### src/rtl/bus_master_if_pkg.sv
// Shared constants for the bus master interface unit: bus direction codes,
// FSM state encodings and the timeout counter width helper.
package bus_master_if_pkg;

  // Bus direction codes carried on bus_rw / cpu_rw
  localparam logic BUS_READ  = 1'b1;
  localparam logic BUS_WRITE = 1'b0;

  // FSM state encodings (3-bit, legacy-compatible constants)
  localparam logic [2:0] BMI_IDLE   = 3'd0;
  localparam logic [2:0] BMI_REQ    = 3'd1;
  localparam logic [2:0] BMI_ACCESS = 3'd2;
  localparam logic [2:0] BMI_WAIT   = 3'd3;
  localparam logic [2:0] BMI_DONE   = 3'd4;

  // Width of a counter that must reach 'timeout' without wrapping; never below 1 bit
  function automatic int cnt_width(input int timeout);
    int w;
    w = $clog2(timeout + 1);
    return (w < 1) ? 1 : w;
  endfunction

endpackage

### src/rtl/bus_master_if_if.sv
// Bus-side signal bundle between a bus master and the arbiter/slave fabric.
// The master modport is the initiator view; the slave modport is the fabric view.
interface bus_master_if_if #(
  parameter int ADDR_W = 30,
  parameter int DATA_W = 32
);

  logic              bus_req;
  logic              bus_grnt;
  logic [ADDR_W-1:0] bus_addr;
  logic              bus_as;
  logic              bus_rw;
  logic [DATA_W-1:0] bus_wr_data;
  logic              bus_rdy;
  logic [DATA_W-1:0] bus_rd_data;

  modport master (
    output bus_req,
    output bus_addr,
    output bus_as,
    output bus_rw,
    output bus_wr_data,
    input  bus_grnt,
    input  bus_rdy,
    input  bus_rd_data
  );

  modport slave (
    input  bus_req,
    input  bus_addr,
    input  bus_as,
    input  bus_rw,
    input  bus_wr_data,
    output bus_grnt,
    output bus_rdy,
    output bus_rd_data
  );

endinterface

### src/rtl/bus_master_if.sv
// Bus master interface unit: takes one single-word access from the core,
// requests the bus, issues a one-cycle address strobe once granted, waits for
// the slave's ready (with optional timeout) and returns read data to the core.
module bus_master_if
  import bus_master_if_pkg::*;
#(
  parameter int ADDR_W  = 30,
  parameter int DATA_W  = 32,
  parameter int TIMEOUT = 255
) (
  input  logic              clk,
  input  logic              rest,
  input  logic              cpu_as,
  input  logic              cpu_rw,
  input  logic [ADDR_W-1:0] cpu_addr,
  input  logic [DATA_W-1:0] cpu_wr_data,
  output logic [DATA_W-1:0] cpu_rd_data,
  output logic              cpu_busy,
  output logic              cpu_err,
  bus_master_if_if.master   bus
);

  localparam int CNT_W = cnt_width(TIMEOUT);
  localparam logic [CNT_W:0] TIMEOUT_EXT = TIMEOUT[CNT_W:0];

  logic [2:0]       state;
  logic [CNT_W-1:0] cnt;
  logic [CNT_W:0]   cnt_inc;
  logic [CNT_W-1:0] cnt_sat;
  logic             timed_out;
  logic             complete;
  logic             abort;

  // Counter arithmetic is one bit wider so saturation and the TIMEOUT compare never see a wrap
  always_comb begin
    cnt_inc   = {1'b0, cnt} + (CNT_W + 1)'(1);
    cnt_sat   = cnt_inc[CNT_W] ? cnt : cnt_inc[CNT_W-1:0];
    timed_out = (TIMEOUT != 0) && (cnt_inc >= TIMEOUT_EXT);
  end

  // Access ends on ready in ACCESS/WAIT; ready wins over a timeout in the same cycle
  always_comb begin
    complete = bus.bus_rdy && ((state == BMI_ACCESS) || (state == BMI_WAIT));
    abort    = !bus.bus_rdy && (state == BMI_WAIT) && timed_out;
  end

  // Core stall: asserted as soon as a request is seen in IDLE, released in DONE
  assign cpu_busy = ((state == BMI_IDLE) && cpu_as) ||
                    (state == BMI_REQ) || (state == BMI_ACCESS) || (state == BMI_WAIT);

  // Access sequencer: latches the request, drives the bus and returns the result
  always_ff @(posedge clk or posedge rest) begin
    if (rest) begin
      state           <= BMI_IDLE;
      cnt             <= '0;
      cpu_rd_data     <= '0;
      cpu_err         <= 1'b0;
      bus.bus_req     <= 1'b0;
      bus.bus_as      <= 1'b0;
      bus.bus_rw      <= BUS_READ;
      bus.bus_addr    <= '0;
      bus.bus_wr_data <= '0;
    end else begin
      // Strobe and error are single-cycle pulses unless re-armed below
      bus.bus_as <= 1'b0;
      cpu_err    <= 1'b0;

      case (state)
        BMI_IDLE: begin
          if (cpu_as) begin
            bus.bus_addr    <= cpu_addr;
            bus.bus_rw      <= cpu_rw;
            bus.bus_wr_data <= cpu_wr_data;
            bus.bus_req     <= 1'b1;
            state           <= BMI_REQ;
          end
        end
        BMI_REQ: begin
          // No timeout while waiting for the arbiter
          if (bus.bus_grnt) begin
            bus.bus_as <= 1'b1;
            state      <= BMI_ACCESS;
          end
        end
        BMI_ACCESS: begin
          if (!bus.bus_rdy) begin
            cnt   <= CNT_W'(1);
            state <= BMI_WAIT;
          end
        end
        BMI_WAIT: begin
          if (!bus.bus_rdy) begin
            cnt <= cnt_sat;
          end
        end
        BMI_DONE: begin
          // Single cycle; a still-high cpu_as is deliberately ignored here
          cnt   <= '0;
          state <= BMI_IDLE;
        end
        default: begin
          state <= BMI_IDLE;
        end
      endcase

      if (complete) begin
        bus.bus_req <= 1'b0;
        if (bus.bus_rw != BUS_WRITE) begin
          cpu_rd_data <= bus.bus_rd_data;
        end
        state <= BMI_DONE;
      end

      if (abort) begin
        bus.bus_req <= 1'b0;
        cpu_rd_data <= '0;
        cpu_err     <= 1'b1;
        state       <= BMI_DONE;
      end
    end
  end

endmodule

### src/flat_wrapper.sv
// flat-port wrapper written by rule: the top's interface ports become plain ports
module bus_master_if_flat import bus_master_if_pkg::*;
#(
  parameter int ADDR_W  = 30,
  parameter int DATA_W  = 32,
  parameter int TIMEOUT = 255
)
  (clk, rest, cpu_as, cpu_rw, cpu_addr, cpu_wr_data, cpu_rd_data, cpu_busy, cpu_err, bus_bus_req, bus_bus_addr, bus_bus_as, bus_bus_rw, bus_bus_wr_data, bus_bus_grnt, bus_bus_rdy, bus_bus_rd_data);
  bus_master_if_if #(.ADDR_W(ADDR_W), .DATA_W(DATA_W)) bus_i ();
  input  logic clk;
  input  logic rest;
  input  logic cpu_as;
  input  logic cpu_rw;
  input  logic [ADDR_W-1:0] cpu_addr;
  input  logic [DATA_W-1:0] cpu_wr_data;
  output logic [DATA_W-1:0] cpu_rd_data;
  output logic cpu_busy;
  output logic cpu_err;
  output wire logic [$bits(bus_i.bus_req)-1:0] bus_bus_req;
  output wire logic [$bits(bus_i.bus_addr)-1:0] bus_bus_addr;
  output wire logic [$bits(bus_i.bus_as)-1:0] bus_bus_as;
  output wire logic [$bits(bus_i.bus_rw)-1:0] bus_bus_rw;
  output wire logic [$bits(bus_i.bus_wr_data)-1:0] bus_bus_wr_data;
  input wire logic [$bits(bus_i.bus_grnt)-1:0] bus_bus_grnt;
  input wire logic [$bits(bus_i.bus_rdy)-1:0] bus_bus_rdy;
  input wire logic [$bits(bus_i.bus_rd_data)-1:0] bus_bus_rd_data;
  assign bus_bus_req = bus_i.bus_req;
  assign bus_bus_addr = bus_i.bus_addr;
  assign bus_bus_as = bus_i.bus_as;
  assign bus_bus_rw = bus_i.bus_rw;
  assign bus_bus_wr_data = bus_i.bus_wr_data;
  assign bus_i.bus_grnt = bus_bus_grnt;
  assign bus_i.bus_rdy = bus_bus_rdy;
  assign bus_i.bus_rd_data = bus_bus_rd_data;
  bus_master_if #(.ADDR_W(ADDR_W), .DATA_W(DATA_W), .TIMEOUT(TIMEOUT)) u_core (.clk(clk), .rest(rest), .cpu_as(cpu_as), .cpu_rw(cpu_rw), .cpu_addr(cpu_addr), .cpu_wr_data(cpu_wr_data), .cpu_rd_data(cpu_rd_data), .cpu_busy(cpu_busy), .cpu_err(cpu_err), .bus(bus_i));
endmodule
### config.mk
export PLATFORM = ihp-sg13g2
export DESIGN_NAME = bus_master_if_flat
export DESIGN_NICKNAME = d
export VERILOG_FILES = /design/src/rtl/bus_master_if_pkg.sv /design/src/rtl/bus_master_if_if.sv /design/src/rtl/bus_master_if.sv /design/src/flat_wrapper.sv
export SDC_FILE = /design/constraint.sdc
export NUM_CORES = 1
export LEC_CHECK = 0
export ABC_CLOCK_PERIOD_IN_PS = 3600
export BUFFER_PORTS_ARGS = -buffer_cell sg13g2_buf_4
export CORE_AREA = 25 25 163 200
export CTS_BUF_LIST = sg13g2_buf_4
export DETAILED_ROUTE_END_ITERATION = 6
export DIE_AREA = 0 0 188 225
export PLACE_DENSITY_LB_ADDON = 0.25
export SKIP_CTS_REPAIR_TIMING = 1
export SLEW_MARGIN = 20
export SYNTH_ARGS = -nofsm -noshare
export SYNTH_HDL_FRONTEND = slang
export SYNTH_SLANG_ARGS = --single-unit
### constraint.sdc
create_clock -name clk -period 3.6 [get_ports clk]
set_input_delay 0.72 -clock clk [delete_from_list [all_inputs] [get_ports clk]]
set_output_delay 0.72 -clock clk [all_outputs]
set_load 0.02 [all_outputs]
# Yosys cells after proc, flatten, opt, wreduce, memory -nomap -nowiden
# Index checks and enable logic that the tools add are counted.
# op_classes
n_eq_ne	11
n_reduce_logical	20
n_addsub	1
n_lt_le_gt_ge	1
n_mux	20
# ops
cell	n
32-bit 2-to-1 mux	3
8-bit 2-to-1 mux	3
8-bit one-hot mux with 3 select lines	1
3-bit 2-to-1 mux	5
4-bit by 2-bit inequality test with 1-bit output (second input constant)	3
3-bit one-hot mux with 4 select lines	1
8-bit by 1-bit adder with 9-bit output (second input constant)	1
9-bit by 8-bit greater-or-equal comparator with 1-bit output (second input constant)	1
3-bit nonzero test	3
4-bit AND reduction	2
1-bit 2-to-1 mux	7
3-bit by 2-bit == test with 1-bit output (second input constant)	2
2-bit inequality test (second input constant)	3
2-bit AND reduction	3
1-bit logical AND	4
1-bit logical OR	4
2-bit nonzero test	2
3-bit by 1-bit == test with 1-bit output (second input constant)	1
3-bit == test (second input constant)	1
3-bit zero test	1
3-bit by 1-bit inequality test with 1-bit output (second input constant)	1
1-bit zero test	1
# totals
regBits	109

# Logic depth before layout (Yosys ltp)
# Gate-level depths: netlist of the first run.
# logic_depth
ltp_word	5
depth_mapped	6
ltp_nobuf	4

# Worst setup path after synthesis of the first run
# OpenSTA, ideal clock, no wires.
# synth_timing
path_kind	input port to output port
startpoint	input port cpu_as
endpoint	output port cpu_busy
arrival_time_ps	911
required_ps	2880
setup_slack_ps	1969
stages	2
path_cell_list	inv_1 > a21oi_1
# synth_via
elab_chain_len	4
# synth_rtl
item	line_no	text
from (decl)	flat_wrapper.sv:12	input logic cpu_as;
1-bit logical AND	bus_master_if.sv:48	assign cpu_busy = ((state == BMI_IDLE) && cpu_as) ||
1-bit logical OR	bus_master_if.sv:48	
1-bit logical OR (2 in series)	bus_master_if.sv:49	(state == BMI_REQ) || (state == BMI_ACCESS) || (state == BMI_WAIT);
to (decl)	flat_wrapper.sv:17	output logic cpu_busy;
# Every way passes these cells.

# Worst setup path after layout of the first run
# layout_timing
startpoint	input port cpu_as
endpoint	register, netlist name u_core.bus.bus_addr[21]
# layout_via
elab_chain_len	1
# layout_rtl
item
2-bit AND reduction (no line)
# Every way passes these cells.
# A chain may end at the register's enable or synchronous reset.

==> results of run 1 <==
-- final timing paths --
path | from | to | slack, ps | cells after the start
setup reg to reg | u_core.state[0] | u_core.bus.bus_addr[21] | 1860 | 6
hold reg to reg | u_core.bus.bus_req | u_core.bus.bus_req | 300 | 2
hold / removal | u_core.bus.bus_req | u_core.bus.bus_req | 300 | 2
min in group asynchronous | rest | u_core.bus.bus_addr[26] | 830 | 3
max in group asynchronous | rest | u_core.bus.bus_wr_data[13] | 2050 | 6
setup / recovery | cpu_as | u_core.bus.bus_addr[21] | 1810 | 6
-- kinds of logic (layout without fill, tap and decap cells) --
family / after synthesis / in the layout
DFF: 109 / 109
and+or+nand+nor: 106 / 106
muxes: 66 / 66
AOI/OAI and AO/OA: 53 / 53
buffers and inverters: 30 / 272
-- worst min-delay path, delay by kind of cell, from the launching register on --
kind	cells	cell delay [ps]
buffers and inverters	1	30
AO/OA/AOI/OAI	1	50
flip-flops	1	190
-- per-stage QoR --
stage / setup WS, ps / power (mW) / util [%] / std cells / hold slack, ps
3_5_place_dp: 1460 / 4.33 / 47.8 / 586 / 292
5_1_grt: 1640 / 4.93 / 48.9 / 606 / 325
6_report: 1810 / 4.70 / 48.9 / 606 / 299
3_3_place_gp: 1530 / 4.32 / 47.8 / 586 / 283
4_1_cts: 1780 / 4.76 / 48.9 / 606 / 305
2_1_floorplan: 800 / 3.43 / - / 364 / 273
-- registers in the layout, indices dropped and copies added (netlist names) --
| signal | count |
|---|---|
| u_core.bus.bus_as | 1 |
| u_core.cnt | 8 |
| u_core.bus.bus_req | 1 |
| u_core.cpu_rd_data | 32 |
| u_core.bus.bus_addr | 30 |
| u_core.cpu_err | 1 |
| u_core.state | 3 |
| u_core.bus.bus_wr_data | 32 |
| u_core.bus.bus_rw | 1 |
-- where the power goes --
| part | internal (mW) | total, mW | switching (mW) |
|---|---|---|---|
| sequential | 2.39 | 2.61 | 0.214 |
| combinational | 0.904 | 1.67 | 0.764 |
| clock | 0.176 | 0.425 | 0.249 |
-- cell usage after synthesis, types with 3 or more instances --
master	count	share of area, %
sg13g2_nor3_1	4	0.44
sg13g2_dfrbpq_1	109	65
sg13g2_buf_1	10	0.89
sg13g2_a22oi_1	3	0.40
sg13g2_buf_8	3	0.87
sg13g2_inv_1	12	0.80
sg13g2_nand2b_1	5	0.55
sg13g2_mux2_1	66	15
sg13g2_nand2_1	71	6.3
sg13g2_nor2b_1	3	0.33
sg13g2_o21ai_1	4	0.44
sg13g2_nor2_1	4	0.36
sg13g2_a21oi_1	42	4.7
sg13g2_buf_2	5	0.55
sg13g2_or3_1	4	0.62
-- layout by cell type (no fill, tap or decap), drive strengths merged, types with 3 or more instances in the layout --
| cell | instances |
|---|---|
| a21oi | 42 |
| or3 | 4 |
| nand2b | 5 |
| o21ai | 4 |
| buf | 257 |
| inv | 15 |
| nand2 | 71 |
| nor2b | 3 |
| nor4 | 3 |
| dfrbpq | 109 |
| a22oi | 3 |
| mux2 | 66 |
| nor3 | 4 |
| nor2 | 4 |
-- final cells by class --
cell class	count	area share [%]
flip-flops and latches	109	46.7
repair buffers	240	27.8
multi-input cells	225	22.6
clock buffers	17	2.16
inverters	12	0.572
clock inverters	3	0.143
-- layer usage --
| layer | wire (µm) | vias to the layer above | GRT usage, % |
|---|---|---|---|
| Metal5 | 0 | - | 0 |
| Metal1 | - | 1820 | - |
| Metal4 | 198 | 0 | 0 |
| Metal2 | 11500 | 1583 | 17.2 |
| Metal3 | 8310 | 30 | 9.42 |
==> qor.log, run 1 <==
qor: run_status.outcome complete, but fails checks
qor: run_status.failing_checks max-fanout violations
qor: die.start_util 35.0%
qor: logic_synthesis.post_synth_instance_area 0.00818 mm²
qor: clocking.cts_num_sinks 109
qor: logic_synthesis.synth_fp_nets 464
qor: critical_path.worstSetupEndpointType register
qor: routing.wl_per_cell 33.1 µm
qor: cells_and_area.final.fill_count 1,305
qor: critical_path.critical_path.max_fanout 8
qor: logic_synthesis.synth_xor_area_share 0%
qor: cells_and_area.multi_input_area 0.00258 mm²
qor: grt.total_track_usage 6.44%
qor: cells_and_area.synthToLayoutAreaGrowth 39.8%
qor: place.post-dp-hpwl 17,000 µm
qor: clocking.clock_latency_of_the_later_clocked_register_in_the_worst_skew_pair 300 ps
qor: critical_path.critPathMaxStageDelay 350 ps
qor: die.die_width 188 µm
qor: critical_path.cp_cell_sequence buf_4, nand3b_1, buf_1, buf_1, buf_1, mux2_1
qor: routing.ant_nets 0
qor: critical_path.worst-endpoint-arrival 1960 ps
qor: cells_and_area.diodes 0
qor: clocking.cts.root.buffer_cell sg13g2_buf_4
qor: timing.drv_fanout 1
qor: place.dpl-instance-area 0.0112 mm²
qor: routing.finalWirelength 20,000 µm
qor: place.gp_congestion 0.578
qor: clocking.cts_max_path_buffers 2
qor: die.placeableCoreArea 0.0234 mm²
qor: grt.grt_first_pass_wirelength 29,900 µm
qor: timing.setup_tns 0 ps
qor: routing.drcViolationCount 0
qor: critical_path.cp_startpoint_kind primary input
qor: timing.timing.final.hold_violations 0
qor: logic_synthesis.syn_avg_cell_area 22.5 µm²
qor: die.placement_rows 45
qor: logic_synthesis.synth_cell_type_count 27
qor: timing.setup_repair_after_global_routing_missed_its_margin false
qor: clocking.cts_htree_levels 4
qor: logic_synthesis.synth.yosys.warnings 1
qor: routing.drt_first_iter_violations 267
qor: cells_and_area.register_area 0.00534 mm²
qor: timing.final-max-slew-violation-count 0
qor: grt.first_global_vias 3,756
qor: timing.post-route-min-period 1790 ps
qor: cells_and_area.drive_above_1_share 35.8%
qor: critical_path.timing.critical_path.buf_inv 4
qor: logic_synthesis.postSynthRegisterBits 109
qor: clocking.worst_setup_hold_path_clk_slew 50 ps
qor: logic_synthesis.netlist_instances 364
qor: logic_synthesis.synth-compound-area-share 6.17%
qor: critical_path.cp_common_cell sg13g2_buf_1
qor: power.powerDensity 411 mW/mm²
qor: timing.worst_pin_slew 552 ps
qor: die.die_area 0.0423 mm²
qor: logic_synthesis.seq_area_frac_synth 65.3%
qor: die.floorplan.tapcells 0
qor: cells_and_area.design.final.nets 705
qor: logic_synthesis.synth_comb_area_leader multiplexers
qor: flow_run.drv.max_cap_violation_count 0
qor: clocking.cts_tree done
qor: timing.layout_worst_path_cycle_share 49.7%
qor: power.leakagePower 837 nW
qor: hold_path.min-delay-path-class register to register
qor: cells_and_area.final_area 0.0114 mm²
qor: critical_path.critical-path-top-delay-family buffers and inverters
qor: die.vertical_die_dimension 225 µm
qor: logic_synthesis.ys.flop_type sg13g2_dfrbpq_1
qor: logic_synthesis.synth-simple-area-share 10.8%
qor: routing.via_per_inst 5.67
qor: logic_synthesis.multiplexer_area_fraction_after_synthesis 14.6%
qor: clocking.clock_buffers_created_by_tritoncts 17
qor: die.io-pin-count 199
qor: grt.grt-ovfl-total 0
qor: timing.timing.final.setup_violations 0
qor: grt.grt_start_max_net_pins 17
qor: critical_path.critical_path_required 3770 ps
qor: routing.count_of_vias_placed_by_the_detailed_router 3,433
qor: grt.grt_antenna_before_repair 0
qor: routing.dr.pass1.iters 4
qor: timing.max_clock_freq 0.559 GHz
qor: timing.slew_headroom 78.0%
qor: timing.final.setup_skew 8.67 ps
qor: power.vdd.ir_drop.worst 0.00369 V
qor: critical_path.critPathKind primary input to register
qor: critical_path.critPathSlowestCell sg13g2_nand3b_1
qor: place.io_buffer_count 198
Note: power is estimated with default switching activity, not from simulation.
==> inputs of run 2 (changes only) <==
--- a/config.mk
+++ b/config.mk
@@ -5,7 +5,7 @@
 export SDC_FILE = /design/constraint.sdc
 export NUM_CORES = 1
 export LEC_CHECK = 0
-export ABC_CLOCK_PERIOD_IN_PS = 3600
+export ABC_CLOCK_PERIOD_IN_PS = 1800
 export BUFFER_PORTS_ARGS = -buffer_cell sg13g2_buf_4
 export CORE_AREA = 25 25 163 200
 export CTS_BUF_LIST = sg13g2_buf_4
==> constraint.sdc (replaced) <==
create_clock -name clk -period 1.8 [get_ports clk]
set_input_delay 0.36 -clock clk [delete_from_list [all_inputs] [get_ports clk]]
set_output_delay 0.36 -clock clk [all_outputs]
set_load 0.02 [all_outputs]
==> run 2 against run 1 <==
Power grew 100%. Highest routed layer unchanged. Non-clock buffer count grew 7. Global-route usage grew 0.21 points. Largest cell class unchanged. Core utilization grew 0.57 points. Critical endpoint is now u_core.bus.bus_wr_data[1]. The flow still finishes with violations (max-fanout violations). Sequential power grew 100%.
==> qor.log, run 2 (synthesis results as in run 1) <==
qor: run_status.outcome complete, but fails checks [unchanged]
qor: run_status.failing_checks max-fanout violations [unchanged]
qor: grt.grt_antenna_before_repair 0 [unchanged]
qor: clocking.cts.root.buffer_cell sg13g2_buf_4 [unchanged]
qor: clocking.clock_latency_of_the_later_clocked_register_in_the_worst_skew_pair 290 ps [was 300 ps]
qor: timing.layout_worst_path_cycle_share 78.6%
qor: power.power.share.sequential 55.1% [was 55.5%]
qor: power.leakagePower 833 nW [was 837 nW]
qor: timing.final.setup_skew 4.28 ps [was 8.67 ps]
qor: timing.max_clock_freq 0.707 GHz
qor: clocking.worst_setup_hold_path_clk_slew 50 ps [about the same]
qor: place.io_buffer_count 198 [unchanged]
qor: cells_and_area.highest_count_cells_in_the_layout_ignoring_fill_and_taps sg13g2_buf_4, sg13g2_dfrbpq_1, sg13g2_nand2_1 [unchanged]
qor: timing.setup_tns 0 ps [unchanged]
qor: timing.post-route-min-period 1410 ps
qor: die.placement_rows 45 [unchanged]
qor: timing.worst_pin_slew 470 ps [was 552 ps]
qor: critical_path.worstSetupEndpointType register [unchanged]
qor: cells_and_area.top_regs u_core.bus.bus_wr_data x32, u_core.cpu_rd_data x32, u_core.bus.bus_addr x30 [unchanged]
qor: cells_and_area.synthToLayoutAreaGrowth 41.4% [was 39.8%]
qor: routing.drcViolationCount 0 [unchanged]
qor: die.vertical_die_dimension 225 µm [unchanged]
qor: die.start_util 35.0% [unchanged]
qor: die.io-pin-count 199 [unchanged]
qor: place.gp_congestion 0.556 [was 0.578]
qor: power.powerDensity 820 mW/mm² [was 411 mW/mm²]
qor: routing.drt_first_iter_violations 177 [was 267]
qor: timing.timing.final.setup_violations 0 [unchanged]
qor: cells_and_area.drive_above_1_share 37.5% [was 35.8%]
qor: die.placeableCoreArea 0.0234 mm² [unchanged]
qor: power.power.switching 2.48 mW [was 1.23 mW]
qor: routing.count_of_vias_placed_by_the_detailed_router 3,446 [was 3,433]
qor: clocking.cts_tree done [unchanged]
qor: critical_path.worst_reg2reg_setup_slack 390 ps [was 1860 ps]
qor: cells_and_area.layout.cells.non_filler 613 [was 606]
qor: cells_and_area.layout.cells.most_common sg13g2_buf_4 [unchanged]
qor: critical_path.critPathKind register to register [was primary input to register]
qor: routing.ant_nets 0 [unchanged]
qor: hold_path.hold-path-cell-count 2 [unchanged]
qor: critical_path.critical_path_required 1980 ps [was 3770 ps]
qor: grt.grt-ovfl-total 0 [unchanged]
qor: power.netSwitchingFraction 26.1% [about the same]
qor: grt.grt_start_max_net_pins 17 [unchanged]
qor: grt.grt_first_pass_wirelength 30,500 µm [was 29,900 µm]
qor: critical_path.critical_path.max_fanout 8 [unchanged]
qor: grt.total_track_usage 6.66% [was 6.44%]
qor: timing.slew_headroom 81.3% [was 78.0%]
qor: clocking.cts_num_sinks 109 [unchanged]
qor: power.comb_power_share 35.9% [was 35.5%]
qor: timing.final-max-slew-violation-count 0 [unchanged]
qor: routing.via_per_inst 5.62 [was 5.67]
qor: clocking.cts_htree_levels 4 [unchanged]
qor: routing.finalWirelength 20,800 µm [was 20,000 µm]
qor: grt.first_global_vias 3,750 [was 3,756]
qor: die.floorplan.tapcells 0 [unchanged]
qor: place.post-dp-hpwl 17,600 µm [was 17,000 µm]
qor: clocking.clock_buffers_created_by_tritoncts 17 [unchanged]
qor: cells_and_area.design.final.nets 712 [was 705]
qor: timing.setup_repair_after_global_routing_missed_its_margin false [unchanged]
qor: critical_path.timing.reg2reg.worst_path_depth 5 [was 6]
qor: cells_and_area.diodes 0 [unchanged]
qor: timing.timing.final.hold_violations 0 [unchanged]
qor: flow_run.drv.max_cap_violation_count 0 [unchanged]
qor: place.post-place-cells 593 [was 586]
qor: die.die_area 0.0423 mm² [unchanged]
qor: die.die_width 188 µm [unchanged]
qor: power.intPower 7.00 mW [was 3.47 mW]
qor: routing.wl_per_cell 34.0 µm [was 33.1 µm]
qor: hold_path.min-delay-path-class primary input to register [was register to register]
qor: power.clkPwrFrac 8.9% [was 9.0%]
qor: routing.dr.pass1.iters 4 [unchanged]
qor: clocking.cts_max_path_buffers 2 [unchanged]
qor: power.vdd.ir_drop.worst 0.00838 V [was 0.00369 V]
qor: critical_path.cp_startpoint_kind register [was primary input]
qor: timing.drv_fanout 1 [unchanged]
qor: critical_path.worst-endpoint-arrival 1590 ps [was 1960 ps]
run 2: cell count changes in the layout (fill, tap and decap cells not counted), sizes merged:
cell | before | now
buf | 257 | 264
run 2: per-stage QoR:
| step | worst slack (ps) | util (%) | cell area, µm² | hold slack (ps) | total power [mW] |
|---|---|---|---|---|---|
| floorplan | 278 | - | 8180 | 273 | 6.84 |
| global placement | 339 | 48.4 | 11300 | 286 | 8.68 |
| detailed placement | 337 | 48.4 | 11300 | 289 | 8.74 |
| CTS | 326 | 49.5 | 11600 | 198 | 9.60 |
| global route | 254 | 49.5 | 11600 | 177 | 9.92 |
| finish | 386 | 49.5 | 11600 | 215 | 9.48 |
run 2: cell type report:
| class | count | area [µm²] |
|---|---|---|
| inverter | 12 | 67.1 |
| fill | 1289 | 11800 |
| multi-input combinational | 225 | 2580 |
| timing repair buffer | 247 | 3310 |
| clock buffer | 17 | 247 |
| sequential | 109 | 5340 |
| clock inverter | 3 | 16.3 |
run 2: routing by layer:
metal   wire length [µm]  vias up  share of wire [%]  track usage [%]
Metal2             12800     1593                 61             19.0
Metal1                 -     1829                  -                -
Metal3              7790       24                 37             8.82
Metal5                 0        -                  0                0
Metal4               223        0                1.1                0
run 2: final timing paths:
kind	from	endpoint
setup / recovery	u_core.state[0]	u_core.bus.bus_wr_data[1]
max in group asynchronous	rest	u_core.cpu_rd_data[23]
hold reg to reg	u_core.cpu_rd_data[18]	u_core.cpu_rd_data[18]
setup reg to reg	u_core.state[0]	u_core.bus.bus_wr_data[1]
hold / removal	cpu_rw	u_core.bus.bus_rw
min in group asynchronous	rest	u_core.bus.bus_addr[27]
run 2: power groups by stage:
stage	Clock, mW	Combinational, mW	Sequential, mW
final	0.847	3.41	5.23
after detailed placement	0	3.46	5.28
after CTS	0.889	3.47	5.24
after global placement	0	3.42	5.26
after floorplan	0	1.11	5.73
after global routing	0.961	3.64	5.32
run 2: critical path: stages (launching register included):
cell and delay, ps:
sg13g2_dfrbpq_1 240, sg13g2_nor2_1 150, sg13g2_nand3b_1 440, sg13g2_buf_8 200, sg13g2_buf_1 120, sg13g2_mux2_1 150
==> inputs of run 3 (changes only) <==
--- a/config.mk
+++ b/config.mk
@@ -5,7 +5,7 @@
 export SDC_FILE = /design/constraint.sdc
 export NUM_CORES = 1
 export LEC_CHECK = 0
-export ABC_CLOCK_PERIOD_IN_PS = 1800
+export ABC_CLOCK_PERIOD_IN_PS = 1250
 export BUFFER_PORTS_ARGS = -buffer_cell sg13g2_buf_4
 export CORE_AREA = 25 25 163 200
 export CTS_BUF_LIST = sg13g2_buf_4
==> constraint.sdc (replaced) <==
create_clock -name clk -period 1.25 [get_ports clk]
set_input_delay 0.25 -clock clk [delete_from_list [all_inputs] [get_ports clk]]
set_output_delay 0.25 -clock clk [all_outputs]
set_load 0.02 [all_outputs]
==> run 3 against run 2 <==
Worst setup slack got worse by 290 ps. Worst hold slack worse by 120 ps. Global-route usage decreased by 0.11 points. Sequential power is 43% higher. Cell area increased by 1.1%. Power is 44% higher. Via count up 2.3%. Core utilization grew 0.57 points. Maximum frequency rose by 22%. Clock skew about the same. The run still ends with max-fanout violations unresolved. Combinational power increased by 45%. Critical endpoint is now u_core.bus.bus_addr[6]. Critical path type unchanged. Final cell count rose by 2.6%.
==> qor.log, run 3 (synthesis results as in run 1) <==
qor: cells_and_area.layout.cells.most_common sg13g2_buf_4 [unchanged]
qor: clocking.worst_setup_hold_path_clk_slew 50 ps [about the same]
qor: timing.max_clock_freq 0.866 GHz [was 0.707 GHz]
qor: die.io-pin-count 199 [unchanged]
qor: cells_and_area.diodes 0 [unchanged]
qor: cells_and_area.highest_count_cells_in_the_layout_ignoring_fill_and_taps sg13g2_buf_4, sg13g2_dfrbpq_1, sg13g2_nand2_1 [unchanged]
qor: clocking.clock_latency_of_the_later_clocked_register_in_the_worst_skew_pair 300 ps [was 290 ps]
qor: routing.drt_first_iter_violations 139 [was 177]
qor: die.die_area 0.0423 mm² [unchanged]
qor: timing.post-route-min-period 1160 ps [was 1410 ps]
qor: timing.timing.final.hold_violations 0 [unchanged]
qor: routing.metal3RoutedLength 8170 µm [was 7790 µm]
qor: place.post-place-cells 602 [was 593]
qor: power.comb_power_share 36.2% [was 35.9%]
qor: critical_path.cp_cell_sequence buf_2, nand3b_1, buf_4, buf_2, buf_1, mux2_1 [was nor2_1, nand3b_1, buf_8, buf_1, mux2_1]
qor: clocking.cts_max_path_buffers 2 [unchanged]
qor: critical_path.critPathSlowestCell sg13g2_buf_1 [was sg13g2_nand3b_1]
qor: timing.worst_pin_slew 237 ps [was 470 ps]
qor: place.gp_congestion 0.555 [was 0.556]
qor: grt.grt-ovfl-total 0 [unchanged]
qor: power.netSwitchingFraction 26.3% [was 26.1%]
qor: critical_path.critPathMaxStageDelay 220 ps [was 440 ps]
qor: critical_path.cp_common_cell sg13g2_buf_2
qor: routing.finalWirelength 20,500 µm [was 20,800 µm]
qor: routing.metal4_length 145 µm [was 223 µm]
qor: power.leakagePower 820 nW [was 833 nW]
qor: timing.timing.final.setup_violations 0 [unchanged]
qor: grt.grtUsagemetal3 9.25% [was 8.82%]
qor: clocking.cts_num_sinks 109 [unchanged]
qor: critical_path.r2r_start u_core.state[2] [was u_core.state[0]]
qor: run_status.failing_checks max-fanout violations [unchanged]
qor: routing.drcViolationCount 0 [unchanged]
qor: clocking.cts_htree_levels 4 [unchanged]
qor: cells_and_area.design.final.nets 728 [was 712]
qor: flow_run.drv.max_cap_violation_count 0 [unchanged]
qor: grt.grt_start_max_net_pins 17 [unchanged]
qor: routing.ant_nets 0 [unchanged]
qor: critical_path.cp_startpoint_kind register [unchanged]
qor: critical_path.timing.critical_path.to u_core.bus.bus_addr[6] [was u_core.bus.bus_wr_data[1]]
qor: power.power.share.sequential 54.8% [was 55.1%]
qor: cells_and_area.synthToLayoutAreaGrowth 43.1% [was 41.4%]
qor: timing.slew_headroom 90.6% [was 81.3%]
qor: grt.grt.busiest_layer Metal2 [unchanged]
qor: die.floorplan.tapcells 0 [unchanged]
qor: timing.final.setup_skew 4.26 ps [was 4.28 ps]
qor: power.power.switching 3.60 mW [was 2.48 mW]
qor: routing.wl_per_cell 32.7 µm [was 34.0 µm]
qor: cells_and_area.top_regs u_core.bus.bus_wr_data x32, u_core.cpu_rd_data x32, u_core.bus.bus_addr x30 [unchanged]
qor: grt.first_global_vias 3,806 [was 3,750]
qor: critical_path.worstSetupEndpointType register [unchanged]
qor: grt.metal4_usage_in_global_routing 0% [unchanged]
qor: grt.grt_antenna_before_repair 0 [unchanged]
qor: power.vdd.ir_drop.worst 0.0167 V [was 0.00838 V]
qor: critical_path.critPathKind register to register [unchanged]
qor: run_status.outcome complete, but fails checks [unchanged]
qor: grt.total_track_usage 6.55% [was 6.66%]
qor: power.powerDensity 1170 mW/mm² [was 820 mW/mm²]
qor: grt.gr-usage-metal2 17.9% [was 19.0%]
qor: timing.worst_hold_slack 99.5 ps [was 215 ps]
qor: grt.grt_first_pass_wirelength 30,300 µm [was 30,500 µm]
qor: timing.drv_fanout 1 [unchanged]
qor: die.start_util 35.0% [unchanged]
qor: critical_path.critical_path_required 1440 ps [was 1980 ps]
qor: power.clkPwrFrac 9.0% [was 8.9%]
qor: critical_path.worst_reg2reg_setup_slack 90 ps [was 390 ps]
qor: timing.setup_repair_after_global_routing_missed_its_margin false [unchanged]
qor: power.intPower 10.1 mW [was 7.00 mW]
qor: critical_path.timing.reg2reg.worst_path_depth 6 [was 5]
qor: critical_path.worst-endpoint-arrival 1340 ps [was 1590 ps]
qor: die.placement_rows 45 [unchanged]
qor: die.die_width 188 µm [unchanged]
qor: place.post-dp-hpwl 17,300 µm [was 17,600 µm]
qor: routing.metal2_wl 12,200 µm [was 12,800 µm]
qor: clocking.cts_tree done [unchanged]
qor: clocking.clock_buffers_created_by_tritoncts 17 [unchanged]
qor: clocking.cts.root.buffer_cell sg13g2_buf_4 [unchanged]
qor: cells_and_area.layout.cells.non_filler 629 [was 613]
qor: die.vertical_die_dimension 225 µm [unchanged]
qor: routing.count_of_vias_placed_by_the_detailed_router 3,526 [was 3,446]
qor: die.placeableCoreArea 0.0234 mm² [unchanged]
qor: timing.final-max-slew-violation-count 0 [unchanged]
qor: timing.layout_worst_path_cycle_share 92.4% [was 78.6%]
qor: place.io_buffer_count 198 [unchanged]
qor: cells_and_area.drive_above_1_share 38.6% [was 37.5%]
qor: critical_path.critical_path.max_fanout 8 [unchanged]
qor: timing.setup_tns 0 ps [unchanged]
qor: routing.via_per_inst 5.61 [was 5.62]
qor: hold_path.min-delay-path-class primary input to register [unchanged]
qor: critical_path.critical_path.startpoint u_core.state[2] [was u_core.state[0]]
qor: cells_and_area.final.fill_count 1,309 [was 1,289]
qor: critical_path.r2r-end u_core.bus.bus_addr[6] [was u_core.bus.bus_wr_data[1]]
qor: hold_path.hold-path-cell-count 2 [unchanged]
qor: routing.dr.pass1.iters 4 [unchanged]
run 3: changes by cell type in the layout (fill, tap and decap cells not counted), moves of 2 or more:
| cell | previous run | this run |
|---|---|---|
| sg13g2_buf_2 | 6 | 15 |
| sg13g2_dfrbpq_1 | 109 | 107 |
| sg13g2_dfrbpq_2 | 0 | 2 |
| sg13g2_buf_8 | 3 | 1 |
| sg13g2_buf_4 | 218 | 220 |
| sg13g2_buf_1 | 37 | 44 |
run 3: worst min-delay path by stage:
stage                                 from                endpoint  slack (ps)
global placement     u_core.cpu_rd_data[1]   u_core.cpu_rd_data[1]         290
finish                              cpu_rw       u_core.bus.bus_rw         100
detailed placement  u_core.cpu_rd_data[29]  u_core.cpu_rd_data[29]         290
global route                        cpu_rw       u_core.bus.bus_rw          40
CTS                                 cpu_rw       u_core.bus.bus_rw          80
floorplan                u_core.bus.bus_rw       u_core.bus.bus_rw         270
run 3: per-layer routing:
metal | part of all wire, % | up-vias
Metal5 | 0 | -
Metal4 | 0.71 | 0
Metal3 | 40 | 33
Metal2 | 60 | 1630
Metal1 | - | 1863
run 3: layout make-up:
| cell class | count | area, µm² | share of cell area, % |
|---|---|---|---|
| repair buffers | 263 | 3430 | 29.3 |
| flip-flops and latches | 109 | 5340 | 45.7 |
| multi-input cells | 225 | 2590 | 22.2 |
| clock inverters | 3 | 16.3 | 0.140 |
| clock buffers | 17 | 247 | 2.11 |
| inverters | 12 | 70.8 | 0.605 |
run 3: worst max-delay path, delay by kind of cell, from the launching register on:
kind / cells / cell delay (ps)
flops: 1 / 210
buf+inv: 4 / 550
mux: 1 / 200
simple gates: 1 / 80
run 3: power groups by stage:
stage                     registers, mW  logic (mW)  clock network, mW
after CTS                          7.52        5.01               1.30
after detailed placement           7.58        4.99                  0
after global placement             7.54        4.94                  0
after floorplan                    8.24        1.60                  0
final                              7.50        4.96               1.23
after global routing               7.62        5.32               1.40
run 3: per-stage QoR:
stage | power [mW] | setup WS (ps) | util [%] | instance area [µm²]
after floorplan | 9.84 | 109 | - | 8180
after global placement | 12.5 | 77.4 | 48.6 | 11300
after detailed placement | 12.6 | 51.4 | 48.6 | 11300
after CTS | 13.8 | 20.4 | 49.7 | 11600
after global routing | 14.3 | 4.08 | 50.1 | 11700
final | 13.7 | 94.6 | 50.1 | 11700
